$ cat src/rtl/dz_pkg.sv
`default_nettype none
// ============================================================================
// dz_pkg : shared types and sizes for the dot-matrix digit scan controller
// Rev 1.0
// ============================================================================
package dz_pkg;

  localparam int DZ_ROWS  = 8;
  localparam int DZ_NUM_W = 3;
  localparam int DZ_ROW_W = 3;

  typedef enum logic [1:0] {
    IDLE  = 2'd0,
    RUN   = 2'd1,
    PAUSE = 2'd2,
    DONE  = 2'd3
  } dz_state_e;

endpackage
`default_nettype wire

$ cat src/rtl/dz_tick_div.sv
`default_nettype none
// ============================================================================
// dz_tick_div : modulo-DIV cycle counter, one-cycle tick while at DIV-1
// Rev 1.0
// ============================================================================
module dz_tick_div #(
  parameter int DIV = 1000
) (
  input  logic clk,
  input  logic rst_n,
  input  logic i_en,
  input  logic i_clr,
  output logic o_tick
);

  localparam int                 c_CNT_W = (DIV > 1) ? $clog2(DIV) : 1;
  localparam logic [c_CNT_W-1:0] c_LAST  = c_CNT_W'(DIV - 1);

  logic [c_CNT_W-1:0] r_cnt;

  assign o_tick = i_en && (r_cnt == c_LAST);

  // Clear outranks enable so a restart always begins a full period.
  always_ff @(posedge clk or negedge rst_n) begin
    if (!rst_n) begin
      r_cnt <= '0;
    end else if (i_clr) begin
      r_cnt <= '0;
    end else if (i_en) begin
      if (r_cnt == c_LAST) begin
        r_cnt <= '0;
      end else begin
        r_cnt <= r_cnt + 1'b1;
      end
    end
  end

endmodule
`default_nettype wire

$ cat src/rtl/dz_scan_ctrl.sv
`default_nettype none
// ============================================================================
// dz_scan_ctrl : countdown digit sequencer and row scanner for 8x8 matrix
// Rev 1.0
// ============================================================================
module dz_scan_ctrl
  import dz_pkg::*;
#(
  parameter int SCAN_DIV  = 1000,
  parameter int SEC_DIV   = 1000000,
  parameter int START_NUM = 5
) (
  input  logic                clk,
  input  logic                rst_n,
  input  logic                start,
  input  logic                pause,
  input  logic                clr,
  output logic [DZ_NUM_W-1:0] num,
  output logic [DZ_ROW_W-1:0] row_idx,
  output logic [DZ_ROWS-1:0]  row,
  output logic                busy,
  output logic                done
);

  localparam logic [DZ_NUM_W-1:0] c_START = DZ_NUM_W'(START_NUM);
  localparam logic [DZ_ROWS-1:0]  c_ROW0  = {{(DZ_ROWS-1){1'b1}}, 1'b0};

  dz_state_e           r_state;
  logic [DZ_NUM_W-1:0] r_num;
  logic [DZ_ROW_W-1:0] r_row_idx;
  logic [DZ_ROWS-1:0]  r_row;
  logic                r_busy;
  logic                r_done;

  logic                w_scan_tick;
  logic                w_step_tick;
  logic                w_sec_en;
  logic                w_sec_clr;
  logic [DZ_ROW_W-1:0] w_row_idx_nxt;

  assign w_row_idx_nxt = r_row_idx + 1'b1;
  assign w_sec_en      = (r_state == RUN);
  // Step timebase restarts on abort and on every fresh countdown launch.
  assign w_sec_clr     = clr || (start && ((r_state == IDLE) || (r_state == DONE)));

  dz_tick_div #(
    .DIV (SCAN_DIV)
  ) u_scan_div (
    .clk    (clk),
    .rst_n  (rst_n),
    .i_en   (1'b1),
    .i_clr  (1'b0),
    .o_tick (w_scan_tick)
  );

  dz_tick_div #(
    .DIV (SEC_DIV)
  ) u_step_div (
    .clk    (clk),
    .rst_n  (rst_n),
    .i_en   (w_sec_en),
    .i_clr  (w_sec_clr),
    .o_tick (w_step_tick)
  );

  always_ff @(posedge clk or negedge rst_n) begin
    if (!rst_n) begin
      r_state   <= IDLE;
      r_num     <= c_START;
      r_row_idx <= '0;
      r_row     <= c_ROW0;
      r_busy    <= 1'b0;
      r_done    <= 1'b0;
    end else begin
      if (w_scan_tick) begin
        r_row_idx <= w_row_idx_nxt;
        r_row     <= ~(DZ_ROWS'(1) << w_row_idx_nxt);
      end

      if (clr) begin
        r_state <= IDLE;
        r_num   <= c_START;
        r_busy  <= 1'b0;
        r_done  <= 1'b0;
      end else begin
        case (r_state)
          IDLE, DONE: begin
            if (start) begin
              if (START_NUM == 0) begin
                r_state <= DONE;
                r_num   <= '0;
                r_busy  <= 1'b0;
                r_done  <= 1'b1;
              end else begin
                r_state <= RUN;
                r_num   <= c_START;
                r_busy  <= 1'b1;
                r_done  <= 1'b0;
              end
            end
          end
          RUN: begin
            if (w_step_tick) begin
              r_num <= r_num - 1'b1;
              // Reaching zero beats a coincident pause request.
              if (r_num == DZ_NUM_W'(1)) begin
                r_state <= DONE;
                r_busy  <= 1'b0;
                r_done  <= 1'b1;
              end else if (pause) begin
                r_state <= PAUSE;
              end
            end else if (pause) begin
              r_state <= PAUSE;
            end
          end
          PAUSE: begin
            if (pause) begin
              r_state <= RUN;
            end
          end
          default: begin
            r_state <= IDLE;
            r_num   <= c_START;
            r_busy  <= 1'b0;
            r_done  <= 1'b0;
          end
        endcase
      end
    end
  end

  assign num     = r_num;
  assign row_idx = r_row_idx;
  assign row     = r_row;
  assign busy    = r_busy;
  assign done    = r_done;

endmodule
`default_nettype wire
$ cat config.mk
export PLATFORM = ihp-sg13g2
export DESIGN_NAME = dz_scan_ctrl
export DESIGN_NICKNAME = d
export VERILOG_FILES = /design/src/rtl/dz_pkg.sv /design/src/rtl/dz_tick_div.sv /design/src/rtl/dz_scan_ctrl.sv
export SDC_FILE = /design/constraint.sdc
export NUM_CORES = 1
export LEC_CHECK = 0
export BUFFER_PORTS_ARGS = -buffer_cell sg13g2_buf_2
export CORE_MARGIN = 20
export CORE_UTILIZATION = 53
export DETAILED_ROUTE_END_ITERATION = 10
export PLACE_DENSITY = 0.77
export SYNTH_ARGS = -nofsm -noshare
export SYNTH_HDL_FRONTEND = slang
export SYNTH_HIERARCHICAL = 1
export SYNTH_SLANG_ARGS = --single-unit
$ cat constraint.sdc
create_clock -name clk -period 1.55 [get_ports clk]
set_input_delay 0.2325 -clock clk [delete_from_list [all_inputs] [get_ports clk]]
set_output_delay 0.2325 -clock clk [all_outputs]
set_load 0.01 [all_outputs]
$ cat ihp-sg13g2_excerpts/config.mk
# From ihp-sg13g2/config.mk (excerpt)
# A value set with ?= is a default, which the design's own settings replace.
export DONT_USE_CELLS += \
sg13g2_lgcp_1 \
sg13g2_sighold \
sg13g2_slgcp_1 \
sg13g2_dfrbp_2
export IO_PLACER_V ?= Metal2
export IO_PLACER_H ?= Metal3
export MIN_ROUTING_LAYER    ?= Metal2
export MAX_ROUTING_LAYER    ?= Metal5
$ cat ihp-sg13g2_excerpts/tech.lef
# From ihp-sg13g2/lef/sg13g2_tech.lef (excerpt)
LAYER Metal2
  TYPE ROUTING ;
  DIRECTION VERTICAL ;
  PITCH 0.48 ;
  WIDTH 0.20 ;
END Metal2
LAYER Metal3
  TYPE ROUTING ;
  DIRECTION HORIZONTAL ;
  PITCH 0.42 ;
  WIDTH 0.20 ;
END Metal3
LAYER Metal4
  TYPE ROUTING ;
  DIRECTION VERTICAL ;
  PITCH 0.48 ;
  WIDTH 0.20 ;
END Metal4
LAYER Metal5
  TYPE ROUTING ;
  DIRECTION HORIZONTAL ;
  PITCH 0.42 ;
  WIDTH 0.20 ;
END Metal5
# From ihp-sg13g2/lef/sg13g2_stdcell.lef (excerpt)
SITE CoreSite
  CLASS CORE ;
  SIZE 0.48 BY 3.78 ;
END CoreSite
$ cat ihp-sg13g2_excerpts/setRC.tcl
# From ihp-sg13g2/setRC.tcl (excerpt)
# Resistance in kohm and capacitance in pF, per um of wire. Final timing uses extracted values instead.
set_layer_rc -layer Metal2 -resistance 2.53519E-03 -capacitance 1.69121E-04
set_layer_rc -layer Metal3 -resistance 1.54329E-03 -capacitance 1.82832E-04
set_layer_rc -layer Metal4 -resistance 6.31424E-04 -capacitance 1.66454E-04
set_layer_rc -layer Metal5 -resistance 6.84051E-04 -capacitance 8.57431E-05
set_wire_rc -signal -resistance 2.07259E-03 -capacitance 1.73072E-04
set_wire_rc -clock -resistance 2.48603E-03 -capacitance 1.44812E-04
$ cat ihp-sg13g2_excerpts/cells.lib
/* An excerpt, not the whole library; the values are those that the flow read. Cells: for some kinds
   of gate, the type with the most total area after synthesis (run 1). Some cells of the worst setup
   path after synthesis (run 1) are included. Delay tables are given for some arcs of that path, cut
   to the rows and columns near its slews and loads. Of an arc's conditions, only those that set its
   delay on the path are kept. Further tables are examples, with their first few index points only.
   Other cells, attributes and tables are omitted. */
/* ihp-sg13g2/lib/sg13g2_stdcell_typ_1p20V_25C.lib */
library (sg13g2_stdcell_typ_1p20V_25C) {
  delay_model : table_lookup;
  capacitive_load_unit (1,pf);
  leakage_power_unit : "1pW";
  time_unit : "1ns";
  voltage_unit : "1V";
  nom_temperature : 25;
  nom_voltage : 1.2;
  operating_conditions (sg13g2_stdcell_typ_1p20V_25C) {
    process : 1;
    temperature : 25;
    voltage : 1.2;
  }
  power_lut_template (POWER_7x7ds1) {
    variable_1 : input_transition_time;
    variable_2 : total_output_net_capacitance;
  }
  lu_table_template (TIMING_DELAY_7x7ds1) {
    variable_1 : input_net_transition;
    variable_2 : total_output_net_capacitance;
  }
  power_lut_template (passive_POWER_7x1ds1) {
    variable_1 : input_transition_time;
  }
  cell (sg13g2_a21o_1) {
    area : 12.7008;
    pin (X) {
      direction : "output";
      function : "((A1*A2)+B1)";
      timing () {
        related_pin : "B1";
        timing_sense : positive_unate;
        timing_type : combinational;
        when : "(A1 * !A2)";
        cell_rise (TIMING_DELAY_7x7ds1) {
          index_1 ("0.0966, 0.174, 0.3294");
          index_2 ("0.001, 0.0234, 0.039");
          values ( \
            "0.0869486, 0.154797, 0.198204", \
            "0.1082, 0.178382, 0.221807", \
            "0.137853, 0.21279, 0.256154" \
          );
        }
      }
    }
    pin (A1) {
      direction : "input";
      capacitance : 0.00271758;
    }
    pin (A2) {
      direction : "input";
      capacitance : 0.00280734;
    }
    pin (B1) {
      direction : "input";
      capacitance : 0.00263163;
    }
  }
  cell (sg13g2_dfrbpq_1) {
    area : 48.9888;
    cell_leakage_power : 510.516;
    pin (Q) {
      direction : "output";
      function : "IQ";
    }
    pin (CLK) {
      direction : "input";
      capacitance : 0.00276968;
      internal_power () {
        rise_power (passive_POWER_7x1ds1) {
          index_1 ("0.0186, 0.0966, 0.174");
          values ( \
            "0.0110468, 0.0106605, 0.0106869" \
          );
        }
      }
    }
    pin (D) {
      direction : "input";
      capacitance : 0.00141962;
    }
    pin (RESET_B) {
      direction : "input";
      capacitance : 0.00508666;
    }
    ff (IQ,IQN) {
      clear : "RESET_B'";
      clocked_on : "CLK";
      next_state : "D";
    }
  }
  cell (sg13g2_mux2_1) {
    area : 18.144;
    pin (X) {
      direction : "output";
      function : "(!S*A0)+(S*A1)";
      timing () {
        related_pin : "A0";
        timing_sense : positive_unate;
        timing_type : combinational;
        cell_rise (TIMING_DELAY_7x7ds1) {
          index_1 ("0.0186, 0.0966, 0.174");
          index_2 ("0.001, 0.0234, 0.039");
          values ( \
            "0.0777625, 0.147273, 0.190965", \
            "0.112718, 0.182556, 0.226343", \
            "0.136505, 0.207222, 0.25115" \
          );
        }
      }
    }
    pin (A0) {
      direction : "input";
      capacitance : 0.00278055;
    }
    pin (A1) {
      direction : "input";
      capacitance : 0.00288461;
    }
    pin (S) {
      direction : "input";
      capacitance : 0.00505031;
    }
  }
  cell (sg13g2_nand2b_1) {
    area : 9.072;
    pin (Y) {
      direction : "output";
      function : "!(!A_N*B)";
      timing () {
        related_pin : "A_N";
        timing_sense : positive_unate;
        timing_type : combinational;
        cell_fall (TIMING_DELAY_7x7ds1) {
          index_1 ("0.0186, 0.0966");
          index_2 ("0.001, 0.0234, 0.039");
          values ( \
            "0.0626503, 0.158686, 0.222765", \
            "0.0948581, 0.191487, 0.25572" \
          );
        }
      }
    }
    pin (A_N) {
      direction : "input";
      capacitance : 0.00224218;
    }
    pin (B) {
      direction : "input";
      capacitance : 0.00302537;
    }
  }
  cell (sg13g2_nor2_1) {
    area : 7.2576;
    cell_leakage_power : 82.9235;
    pin (Y) {
      direction : "output";
      function : "!(A+B)";
      internal_power () {
        related_pin : "B";
        rise_power (POWER_7x7ds1) {
          index_1 ("0.0186, 0.0966");
          index_2 ("0.001, 0.0234, 0.039");
          values ( \
            "0.00214703, 0.00254861, 0.00255102", \
            "0.00206685, 0.00230515, 0.00233929" \
          );
        }
      }
    }
    pin (A) {
      direction : "input";
      capacitance : 0.00304068;
    }
    pin (B) {
      direction : "input";
      capacitance : 0.00291906;
    }
  }
  cell (sg13g2_nor4_1) {
    area : 10.8864;
    pin (Y) {
      direction : "output";
      function : "!(A+B+C+D)";
      timing () {
        related_pin : "D";
        timing_sense : negative_unate;
        timing_type : combinational;
        cell_rise (TIMING_DELAY_7x7ds1) {
          index_1 ("0.0186, 0.0966, 0.174");
          index_2 ("0.001, 0.0234, 0.039");
          values ( \
            "0.0712824, 0.340684, 0.524092", \
            "0.0957404, 0.36616, 0.550425", \
            "0.114737, 0.393262, 0.577371" \
          );
        }
      }
    }
    pin (A) {
      direction : "input";
      capacitance : 0.00298675;
    }
    pin (B) {
      direction : "input";
      capacitance : 0.003003;
    }
    pin (C) {
      direction : "input";
      capacitance : 0.00297233;
    }
    pin (D) {
      direction : "input";
      capacitance : 0.00283259;
    }
  }
  cell (sg13g2_xnor2_1) {
    area : 14.5152;
    cell_leakage_power : 194.767;
    pin (Y) {
      direction : "output";
      function : "!(A^B)";
    }
    pin (A) {
      direction : "input";
      capacitance : 0.00562179;
    }
    pin (B) {
      direction : "input";
      capacitance : 0.00508831;
    }
  }
}
-- Word-level counts from Yosys, hierarchy flattened
Cells that the tools add are included.
- register bits after elaboration: 48
- input bits: 5
- output and inout port bits: 16
- word-level logic and storage cells: 60
- add/sub/neg operators: 4
- equality and inequality tests: 10
- shifts and indexed selects: 1
- mux-type cells: 25
- bitwise gates (word level): 1
- reductions and logical operators: 11
- operators by type and width (cell ; count):
    20-bit two-way mux ; 3
    20-bit by 1-bit adder with 20-bit output (second input constant) ; 1
    20-bit equality test (second input constant) ; 1
    2-bit two-way mux ; 6
    3-bit inequality test (second input constant) ; 4
    10-bit by 1-bit adder with 10-bit output (second input constant) ; 1
    10-bit equality test (second input constant) ; 1
    10-bit two-way mux ; 1
    3-bit two-way mux ; 3
    1-bit two-way mux ; 8
    8-bit NOT ; 1
    1-bit by 3-bit << shifter with 8-bit output (first input constant) ; 1
    2-bit one-hot mux with 3 select lines ; 1
    3-bit one-hot mux with 2 select lines ; 1
    2-bit equality test (second input constant) ; 2
    1-bit one-hot mux with 2 select lines ; 2
    4-bit AND reduction ; 1
    3-bit by 1-bit adder with 3-bit output (second input constant) ; 1
    3-bit by 1-bit equality test with 1-bit output (second input constant) ; 1
    3-bit AND reduction ; 1
    3-bit nonzero test ; 1
    3-bit by 1-bit subtractor with 3-bit output (second input constant) ; 1
    2-bit by 1-bit equality test with 1-bit output (second input constant) ; 1
    1-bit logical AND ; 2
    other kinds (5) ; 6

-- Longest topological paths before layout
Gate-level depths: netlist (run 1).
- depth after elaboration: 5
- depth in mapped cells: 9
- mapped depth without buffers: 9

-- Modules after synthesis
Netlist (run 1), hierarchy kept.
- by module, submodules not included (module ; instances ; cells each ; area an instance (um^2) ; sequential area each (um^2)):
    dz_tick_div at u_step_div ; 1 ; 117 ; 1932.3 ; 979.8
    dz_scan_ctrl ; 1 ; 97 ; 1578.5 ; 881.8
    dz_tick_div at u_scan_div ; 1 ; 51 ; 894.5 ; 489.9

-- Least setup slack after synthesis (run 1)
OpenSTA, ideal clock, no wires.
- kind: reg-to-reg
- start: reg r_state[1]
- end: reg r_num[0] (netlist: num[0])
- library setup time: 0.118 ns
- data arrival time: 1.436 ns
- setup slack: -0.004 ns
- cell stages (with the launch flop): 10
- cell sequence: dfrbpq_1 nand2b_1 inv_1 inv_1 nor3_2 and4_1 mux2_1 a221oi_1 nor4_1 a21o_1
- word-level cells in the longest chain between the ends: 4
- elaborated cells between the ends (all ways): 11
- ends and longest elaborated chain (element ; RTL line ; RTL):
    start: declaration ; dz_scan_ctrl.sv:28 ; dz_state_e r_state;
    start signal: assignment ; dz_scan_ctrl.sv:68 ; r_state <= IDLE;
    start signal: assignment ; dz_scan_ctrl.sv:81 ; r_state <= IDLE;
    start signal: assignment ; dz_scan_ctrl.sv:90 ; r_state <= DONE;
    2-bit by 1-bit equality test with 1-bit output ; dz_scan_ctrl.sv:42 ; assign w_sec_en = (r_state == RUN);
    net w_sec_en ; dz_scan_ctrl.sv:37 ; logic w_sec_en;
    1-bit logical AND ; dz_tick_div.sv:21 ; assign o_tick = i_en && (r_cnt == c_LAST);
    net w_step_tick ; dz_scan_ctrl.sv:36 ; logic w_step_tick;
    3-bit inequality test (no source line) ; - ;
    3-bit AND reduction (no source line) ; - ;
    end signal: assignment ; dz_scan_ctrl.sv:69 ; r_num <= c_START;
    end signal: assignment ; dz_scan_ctrl.sv:82 ; r_num <= c_START;
    end signal: assignment ; dz_scan_ctrl.sv:96 ; r_num <= c_START;
    end: declaration ; dz_scan_ctrl.sv:29 ; logic [DZ_NUM_W-1:0] r_num;
The timed path passes the listed nets, and every way through them passes these cells.
A chain may end at the register's enable or synchronous reset.

-- Worst setup path after layout (run 1)
- start: reg r_state[0]
- end: reg r_num[0] (netlist: num[0])
Same word-level chain as after synthesis.

-- Cells and area after synthesis (run 1), for the excerpt's cell types
- instances and area (library cell ; count ; total area (um^2)):
    dfrbpq_1 ; 48 ; 2351.5
    nor2_1 ; 39 ; 283.0
    xnor2_1 ; 15 ; 217.7
    nand2b_1 ; 13 ; 117.9
    nor4_1 ; 8 ; 87.1
    mux2_1 ; 1 ; 18.1
    a21o_1 ; 1 ; 12.7
    types not in the excerpt (22) ; 140 ; 1317.2
    total ; 265 ; 4405.3

-- Slew, load and delay along the worst setup path after synthesis (run 1)
OpenSTA, ideal clock, no wires.
- kind: reg-to-reg
- launch clock arrival: 0.0000 ns
- arcs (library cell ; arc ; transitions ; input transition (ns) ; fanout ; output load (pF) ; cell delay (ns)):
    dfrbpq_1 ; CLK to Q ; rise to fall ; 0.0000 ; 8 ; 0.0242 ; 0.2020
    nand2b_1 ; A_N to Y ; fall to fall ; 0.0812 ; 6 ; 0.0174 ; 0.1590
    inv_1 ; A to Y ; fall to rise ; 0.1156 ; 10 ; 0.0319 ; 0.1608
    inv_1 ; A to Y ; rise to fall ; 0.1457 ; 5 ; 0.0175 ; 0.1148
    nor3_2 ; A to Y ; fall to rise ; 0.0831 ; 6 ; 0.0177 ; 0.1659
    and4_1 ; A to X ; rise to rise ; 0.1648 ; 4 ; 0.0108 ; 0.2026
    mux2_1 ; A0 to X ; rise to rise ; 0.0710 ; 2 ; 0.0058 ; 0.1163
    a221oi_1 ; B1 to Y ; rise to fall ; 0.0416 ; 4 ; 0.0114 ; 0.1005
    nor4_1 ; D to Y ; fall to rise ; 0.1131 ; 1 ; 0.0027 ; 0.1204
    a21o_1 ; B1 to X ; rise to rise ; 0.1186 ; 1 ; 0.0014 ; 0.0943
- data arrival time: 1.4365 ns
- required time: 1.4323 ns
- setup slack: -0.0042 ns

==> impl_metrics.json, run 1 <==
{
  "cellLeakagePower_nw": 204,
  "via_count": 1884,
  "die_area_um2": 17200,
  "finalSetupTns_ps": 0,
  "design.core.area_um2": 7890,
  "drv_fanout": 0,
  "power_density_nw_per_um2": 465,
  "regArea_um2": 2350,
  "cts_tree": "built",
  "routed_via_density": 5.89,
  "drt.antenna.violating_nets": 0,
  "pwr-share-clk": 0.205,
  "number_of_filler_cells_placed_in_the_layout": 409,
  "cts.sink_count": 48,
  "worst-path-max-fanout": 7,
  "root_buffer": "buf_4",
  "setup_repair_after_global_routing_missed_its_margin": "no",
  "drt_first_iter_violations": 132,
  "grt_pass1_vias": 1902,
  "endpoint_kind": "flop",
  "p_sw_frac": 0.147,
  "clk-insertion-delay-late_ps": 230,
  "maxSlewViolCount": 0,
  "netlist-cell-type-count": 29,
  "total_area_of_multi_input_combinational_cells_um2": 1900,
  "h-tree-depth": 3,
  "dr.pass1.iters": 4,
  "final_cell_count_no_fill": 320,
  "setup_viol_count_final": 0,
  "antennaDiodeCount": 0,
  "min_path_type": "in -> async",
  "synth_seq_cells": 48,
  "synthesis.area_um2": 4410,
  "comb_power_share": 0.046,
  "worstPathArrival_ps": 1580,
  "worst_slew_margin": 0.842,
  "finalHoldViolations": 0,
  "place_congestion": 0.479,
  "period_needed_ps": 1470,
  "grt_antenna_before_repair": 0,
  "final_cycle_utilization_of_the_critical_path": 0.947,
  "synth-warning-count": 5,
  "rows": 23,
  "status": "completed",
  "critPathLaunchType": "flop",
  "num_io_pins": 21,
  "tightest_slew_ps": 396,
  "most_frequent_standard_cell_in_the_layout_excluding_fill_and_tap_cells": "dfrbpq_1",
  "gr-total-overflow": 0,
  "power_frac_seq": 0.749,
  "dp_hpwl_um": 4790,
  "routed_wire_length_um": 6360,
  "grt_pass1_wl_um": 10700,
  "synth_seq_area_share": 0.534,
  "initial_standard_cell_utilization_of_the_core": 0.559,
  "floorplan.tapcells": 0,
  "post-place-cells": 311,
  "buffer_ports.inserted": 20,
  "net-switching-power_w": 0.000336,
  "layout-drive-gt1-share": 0.116,
  "grt_max_degree": 9,
  "clock_buffer_count_from_cts": 9,
  "flow.area_growth_from_synthesis_pct": 11.5,
  "criticalPathCategory": "reg -> reg",
  "die_w_um": 131,
  "final_nets": 327,
  "die_outline_height_um": 131,
  "post_drt_wl_per_cell_um": 19.9,
  "drv_cap": 0,
  "average_cell_area_after_synthesis_um2": 16.6,
  "power.ir.vdd_worst_v": 0.00978,
  "grt.total_usage": 0.0535,
  "remaining_drc_errors": 0,
  "final_cell_mix": "dfrbpq_1, nor2_1, buf_2",
  "clkSlewWorstSetupHoldPaths_ps": 50,
  "postCtsHoldBufs": 0,
  "internal-power_w": 0.00195,
  "cp.required_ps": 1660,
  "synthCells": 265,
  "clock_tree.buffer_depth": 2,
  "fmax_mhz": 681,
  "clock-skew-final_ps": 8.18
}
[area by class of cell]
class / count / share of cell area
repair buffers: 40 / 0.0669
clock buffers: 9 / 0.0266
flip-flops and latches: 48 / 0.479
multi-input cells: 190 / 0.386
tie cells: 12 / 0.0177
inverters: 21 / 0.0236
[path summary, 6_finish.rpt]
check / startpoint / to / slack, ps / cells past startpoint
max in group asynchronous: rst_n / row[5]$_DFFE_PN1P_ / 900 / 3
hold / removal: rst_n / u_step_div/r_cnt[0]$_DFFE_PN0P_ / 230 / 1
setup / recovery: r_state[0]$_DFFE_PN0P_ / num[0]$_DFFE_PN1P_ / 80 / 9
setup reg to reg: r_state[0]$_DFFE_PN0P_ / num[0]$_DFFE_PN1P_ / 80 / 9
hold reg to reg: row[3]$_DFFE_PN1P_ / row[3]$_DFFE_PN1P_ / 290 / 2
min in group clk: pause / r_state[0]$_DFFE_PN0P_ / 240 / 3
[power groups by stage]
stage | clock, W | sequential (W) | combinational, W
2_1_floorplan | 0 | 0.00173 | 0.0000569
3_3_place_gp | 0 | 0.00173 | 0.000105
3_5_place_dp | 0 | 0.00173 | 0.000106
4_1_cts | 0.000484 | 0.00171 | 0.000107
5_1_grt | 0.000523 | 0.00171 | 0.000122
6_report | 0.000468 | 0.00171 | 0.000106
[through the flow]
step	area [um2]	power, W	utilization	hold slack (ps)	worst slack (ps)
finish	4910	0.00228	0.623	235	81.8
global route	4910	0.00235	0.623	228	4.84
CTS	4910	0.00230	0.622	228	85.2
detailed placement	4780	0.00184	0.606	283	111
global placement	4780	0.00184	0.606	280	166
floorplan	4480	0.00179	-	268	63.3
[repair_timing]
item                                    4_1_cts  5_1_grt
gates resized for setup                       0        1
endpoints found under the setup margin        0        1
setup buffers                                 0        0
[state kept, by name, indices dropped and copies added, names as in the netlist]
register / flops
row_idx: 3
done: 1
num: 3
busy: 1
row: 8
r_state: 2
u_scan_div/r_cnt: 10
u_step_div/r_cnt: 20
[synth_stat cells (all sizes together)]
master	count	area (um2)
nor4	10	131
a21oi	6	54.4
nand2	18	131
and4	3	43.5
a22oi	1	10.8
o21ai	13	118
nand4	14	152
and2	2	18.1
or2	5	47.2
tielo	1	7.26
a21o	1	12.7
a221oi	1	14.5
nor2b	3	27.2
nor2	40	294
tiehi	1	7.26
xnor2	15	218
nor3	13	125
inv	21	114
buf	4	29.0
xor2	13	189
nand3	15	136
dfrbpq	48	2350
nand2b	13	118
and3	3	38.1
mux2	1	18.1
[worst max-delay path, cell delays in order, from the launching register on]
cell,delay [ps]
dfrbpq_1,250
nand2b_1,110
inv_2,70
inv_1,100
nor3_2,120
and4_2,220
mux2_1,120
a221oi_1,120
nor4_1,140
a21o_1,100
[layer usage]
metal   track usage  wire length, um
Metal5            0                0
Metal3       0.0819             2730
Metal2        0.139             3530
Metal4            0              105
[kinds of logic after synthesis]
logic type,synth area share
AO/OA/AOI/OAI,0.0478
flip-flops,0.534
multiplexers,0.00412
XOR/XNOR,0.0923
other,0.00329
AND/OR/NAND/NOR,0.286
buffers and inverters,0.0325
(Power assumes the default switching activity.)
==> run 2: changes to the inputs <==
- PLACE_DENSITY: 0.77 -> default
- PLACE_DENSITY_LB_ADDON: default -> 0.05
==> impl_metrics.json, run 2 (same netlist as run 1, synthesis figures left out) <==
{
  "critPathSlowestCell": "dfrbpq_1",
  "clock-skew-final_ps": 7.77,
  "root_buffer": "buf_4",
  "status": "completed",
  "regToRegSetupSlack_ps": 140,
  "grt_pass1_wl_um": 11200,
  "finalSetupTns_ps": 0,
  "h-tree-depth": 3,
  "endpoint_kind": "flop",
  "clkSlewWorstSetupHoldPaths_ps": 50,
  "origin_of_the_worst_setup_path": "r_state[0]$_DFFE_PN0P_",
  "critPathLaunchType": "flop",
  "final_cycle_utilization_of_the_critical_path": 0.910,
  "grt_antenna_before_repair": 0,
  "die_area_um2": 17200,
  "setup_repair_after_global_routing_missed_its_margin": "no",
  "dp_hpwl_um": 5140,
  "worst_r2r_startpoint": "r_state[0]$_DFFE_PN0P_",
  "registers.top_by_ff_count": "u_step_div/r_cnt",
  "gr-total-overflow": 0,
  "rows": 23,
  "drv_fanout": 0,
  "criticalPathCategory": "reg -> reg",
  "clk-insertion-delay-late_ps": 220,
  "worst-path-max-fanout": 7,
  "initial_standard_cell_utilization_of_the_core": 0.559,
  "min_path_type": "in -> async",
  "tightest_slew_ps": 316,
  "place_ws_ps": 108,
  "buffer_ports.inserted": 20,
  "metal2_length_um": 3640,
  "cts_tree": "built",
  "antennaDiodeCount": 0,
  "cellLeakagePower_nw": 199,
  "grt_pass1_vias": 1958,
  "finalHoldViolations": 0,
  "remaining_drc_errors": 0,
  "floorplan.tapcells": 0,
  "clock_tree.buffer_depth": 2,
  "final_nets": 332,
  "worstPathArrival_ps": 1520,
  "clock_buffer_count_from_cts": 9,
  "dr_wl_metal4_um": 84,
  "worst_slew_margin": 0.874,
  "fmax_mhz": 709,
  "cts.sink_count": 48,
  "drv_cap": 0,
  "via_count": 1930,
  "place_congestion": 0.477,
  "post_drt_wl_per_cell_um": 20.7,
  "num_io_pins": 21,
  "die_outline_height_um": 131,
  "power_density_nw_per_um2": 459,
  "path_cells": "nand2b_1, inv_2, inv_1, nor3_2, and4_1, mux2_1, a221oi_1, nor4_2, a21o_1",
  "setup_viol_count_final": 0,
  "drt.antenna.violating_nets": 0,
  "power.ir.vdd_worst_v": 0.00629,
  "most_frequent_standard_cell_in_the_layout_excluding_fill_and_tap_cells": "dfrbpq_1",
  "dr.pass1.iters": 4,
  "flow.area_growth_from_synthesis_pct": 12.8,
  "power.total_w": 0.00228,
  "grt.total_usage": 0.0551,
  "cpPeakStageDelay_ps": 240,
  "die_w_um": 131,
  "final_cell_mix": "dfrbpq_1, nor2_1, buf_1",
  "maxSlewViolCount": 0,
  "layout-drive-gt1-share": 0.117,
  "period_needed_ps": 1410,
  "routed_wire_length_um": 6730,
  "drt_first_iter_violations": 95,
  "routed_via_density": 5.94,
  "wl_metal3_um": 3000,
  "final.setup.worst_slack_ps": 140,
  "grt_max_degree": 9,
  "cp.required_ps": 1660,
  "design.core.area_um2": 7890,
  "largest_reg_flops": 20
}
## run 2: changes by cell type in the layout (fill, tap and decap cells not counted), sizes merged
cell  previous run  this run
buf             49        54
## run 2: worst max-delay path, delay by kind of cell, from the launching register on
family	cells	cell delay, ps
and+or+nand+nor	4	540
AOI/OAI and AO/OA	2	240
DFF	1	240
buffers and inverters	2	130
muxes	1	130
## run 2: per-stage QoR
stage	area, um2	std cells	hold WS (ps)	utilization
5_1_grt	4970	325	192	0.630
3_5_place_dp	4790	313	281	0.608
4_1_cts	4920	322	200	0.624
6_report	4970	325	211	0.630
3_3_place_gp	4790	313	280	0.608
2_1_floorplan	4480	275	268	-
## run 2: path summary, 6_finish.rpt
path	endpoint	cells past startpoint
setup / recovery	num[0]$_DFFE_PN1P_	9
hold / removal	u_scan_div/r_cnt[8]$_DFFE_PN0P_	1
setup reg to reg	num[0]$_DFFE_PN1P_	9
hold reg to reg	row[3]$_DFFE_PN1P_	2
max in group asynchronous	u_step_div/r_cnt[2]$_DFFE_PN0P_	3
min in group clk	busy$_DFFE_PN0P_	3
## run 2: layout make-up
class / count / area (um2)
fillers: 416 / 2920
tie cells: 12 / 87.1
inverters: 21 / 116
flip-flops and latches: 48 / 2350
repair buffers: 45 / 365
multi-input cells: 190 / 1920
clock buffers: 9 / 131
## run 2: per-layer routing
| metal | vias up | share of wire | GRT usage |
|---|---|---|---|
| Metal1 | 1046 | - | - |
| Metal3 | 19 | 0.45 | 0.0864 |
| Metal4 | 0 | 0.012 | 0 |
| Metal5 | - | 0 | 0 |
| Metal2 | 865 | 0.54 | 0.141 |
## run 2: repair_timing
action	4_1_cts	5_1_grt
hold buffers	0	0
setup endpoints to repair	0	1
gates resized for setup	0	2
setup buffers	0	3
## run 2: where the power goes
part,switching (W),internal (W),total [W]
Combinational,0.0000695,0.0000374,0.000107
Clock,0.000248,0.000213,0.000462
Sequential,0.0000142,0.00170,0.00171
==> run 3: changes to the inputs <==
- ABC_AREA: default -> 1
==> impl_metrics.json, run 3 <==
{
  "postCtsHoldBufs": 0,
  "buffer_ports.inserted": 20,
  "root_buffer": "buf_4",
  "netlist-cell-type-count": 29,
  "critPathLaunchType": "flop",
  "wl_metal3_um": 3060,
  "grt_pass1_wl_um": 11000,
  "clkSlewWorstSetupHoldPaths_ps": 50,
  "grt_pass1_vias": 2046,
  "worstPathArrival_ps": 1500,
  "num_io_pins": 21,
  "routed_via_density": 5.70,
  "drv_cap": 0,
  "synthCells": 307,
  "tightest_slew_ps": 219,
  "synthesis.area_um2": 4470,
  "grt.total_usage": 0.0551,
  "layout-drive-gt1-share": 0.146,
  "min_path_type": "in -> reg",
  "sink_of_the_worst_hold_path": "r_state[0]$_DFFE_PN0P_",
  "criticalPathCategory": "reg -> reg",
  "cp.required_ps": 1660,
  "drt_first_iter_violations": 82,
  "power_density_nw_per_um2": 455,
  "hold_path_depth": 4,
  "maxSlewViolCount": 0,
  "final_core_util": 0.630,
  "clock-skew-final_ps": 7.22,
  "grt_max_degree": 9,
  "worst-path-max-fanout": 4,
  "clock_buffer_count_from_cts": 9,
  "clk-insertion-delay-late_ps": 220,
  "count_leader_synth": "nand2_1",
  "clock_tree.buffer_depth": 2,
  "registers.top_by_ff_count": "u_step_div/r_cnt",
  "fmax_mhz": 716,
  "h-tree-depth": 3,
  "status": "completed",
  "die_outline_height_um": 132,
  "place_congestion": 0.495,
  "fin_worst_hold_slack_ps": 234,
  "period_needed_ps": 1400,
  "cts_tree": "built",
  "most_frequent_standard_cell_in_the_layout_excluding_fill_and_tap_cells": "nand2_1",
  "regToRegSetupSlack_ps": 150,
  "r2r.worst_path.cells": 12,
  "endpoint_kind": "flop",
  "via_count": 2074,
  "cellLeakagePower_nw": 199,
  "flow.area_growth_from_synthesis_pct": 11.7,
  "dr.pass1.iters": 4,
  "finalHoldViolations": 0,
  "synth_top_flop_cell": "dfrbpq_1",
  "synth_seq_area_share": 0.526,
  "final_cycle_utilization_of_the_critical_path": 0.901,
  "synth-warning-count": 5,
  "synth_common_cells": "nand2_1, dfrbpq_1, inv_1, nor2_1, nor3_1",
  "cts.sink_count": 48,
  "drv_fanout": 0,
  "metal2_length_um": 3450,
  "final_cell_count_no_fill": 364,
  "r2r-end": "done$_DFFE_PN0P_",
  "power.ir.vdd_worst_v": 0.00516,
  "remaining_drc_errors": 0,
  "worst_slew_margin": 0.913,
  "dr_wl_metal4_um": 198,
  "drt.antenna.violating_nets": 0,
  "startpoint_of_the_most_critical_hold_path": "clr",
  "die_area_um2": 17400,
  "design.core.area_um2": 7930,
  "largest_reg_flops": 20,
  "synth_seq_cells": 48,
  "grt_antenna_before_repair": 0,
  "final_nets": 371,
  "initial_standard_cell_utilization_of_the_core": 0.563,
  "power.total_w": 0.00227,
  "dp_hpwl_um": 5190,
  "floorplan.tapcells": 0,
  "routed_wire_length_um": 6750,
  "antennaDiodeCount": 0,
  "rows": 23,
  "gr-total-overflow": 0,
  "post-synth-top-area-cell": "dfrbpq_1",
  "setup_viol_count_final": 0,
  "post-place-cells": 349,
  "worst_r2r_startpoint": "u_step_div/r_cnt[0]$_DFFE_PN0P_",
  "average_cell_area_after_synthesis_um2": 14.6,
  "post_drt_wl_per_cell_um": 18.5,
  "synth_area_leaders": "dfrbpq_1, nand2_1, nor2_1, inv_1, nor3_1",
  "final_cell_mix": "nand2_1, dfrbpq_1, inv_1",
  "synthDominantCellAreaShare": 0.526,
  "die_w_um": 132
}
-- run 3: cell count changes after synthesis, moves of 6 or more --
cell,before,now
nand2b_1,13,5
xnor2_1,15,1
a21oi_1,6,16
nor4_1,8,2
nor3_1,12,23
inv_1,21,44
xor2_1,13,1
nand4_1,14,6
nand2_1,18,52
nand2_2,0,9
-- run 3: how the worst max path moves through the flow --
stage,depth (start not counted),slack [ps],start,end
after floorplan,9,330,u_step_div/r_cnt[0]$_DFFE_PN0P_,u_step_div/r_cnt[19]$_DFFE_PN0P_
after global placement,8,140,u_step_div/r_cnt[0]$_DFFE_PN0P_,u_step_div/r_cnt[18]$_DFFE_PN0P_
after detailed placement,8,130,u_step_div/r_cnt[0]$_DFFE_PN0P_,u_step_div/r_cnt[18]$_DFFE_PN0P_
after CTS,8,100,u_step_div/r_cnt[0]$_DFFE_PN0P_,u_step_div/r_cnt[17]$_DFFE_PN0P_
after global routing,9,-10,u_step_div/r_cnt[0]$_DFFE_PN0P_,u_step_div/r_cnt[17]$_DFFE_PN0P_
final,12,150,u_step_div/r_cnt[0]$_DFFE_PN0P_,done$_DFFE_PN0P_
-- run 3: final cells by class --
| cell class | count | area [um2] |
|---|---|---|
| sequential | 48 | 2350 |
| clock buffer | 9 | 131 |
| inverter | 46 | 261 |
| multi-input combinational | 208 | 1820 |
| tie | 11 | 79.8 |
| timing repair buffer | 42 | 348 |
| fill | 438 | 2940 |
-- run 3: worst max-delay path, stage by stage, from the launching register on --
cell and delay [ps]:
dfrbpq_1 210, nand3_1 120, nor3_2 140, buf_2 120, nand4_1 170, nor2_2 130
nand2_1 70, inv_1 30, nand2_1 80, nand2_1 60, nand2_2 50, nand2_1 40
nand2_1 40
-- run 3: per-layer routing --
layer / part of all wire / GRT usage / vias up
Metal2: 0.51 / 0.133 / 898
Metal5: 0.0050 / 0 / -
Metal1: - / - / 1131
Metal3: 0.45 / 0.0920 / 43
Metal4: 0.029 / 0 / 2
-- run 3: metrics by stage --
stage	area [um2]	setup WS, ps	TNS (ps)
2_1_floorplan	4530	329	0
3_3_place_gp	4810	138	0
3_5_place_dp	4810	130	0
4_1_cts	4940	99.3	0
5_1_grt	4990	-12.5	-12.5
6_report	4990	153	0
-- run 3: repair_timing --
action	CTS	global route
setup endpoints to repair	0	9
hold endpoints to repair	0	0
resized for setup	0	1
setup buffers	0	6
-- run 3: logic make-up after synthesis --
group                  share of synthesized area
AO/OA/AOI/OAI                             0.0699
other                                    0.00325
flip-flops                                 0.526
XOR/XNOR                                 0.00650
AND/OR/NAND/NOR                            0.330
buffers and inverters                     0.0638
-- run 3: power by group --
group          total [W]  internal, W  switching, W
registers        0.00168      0.00167     0.0000116
clock network   0.000464     0.000213      0.000251
logic           0.000129    0.0000385     0.0000910
total            0.00227      0.00192      0.000353
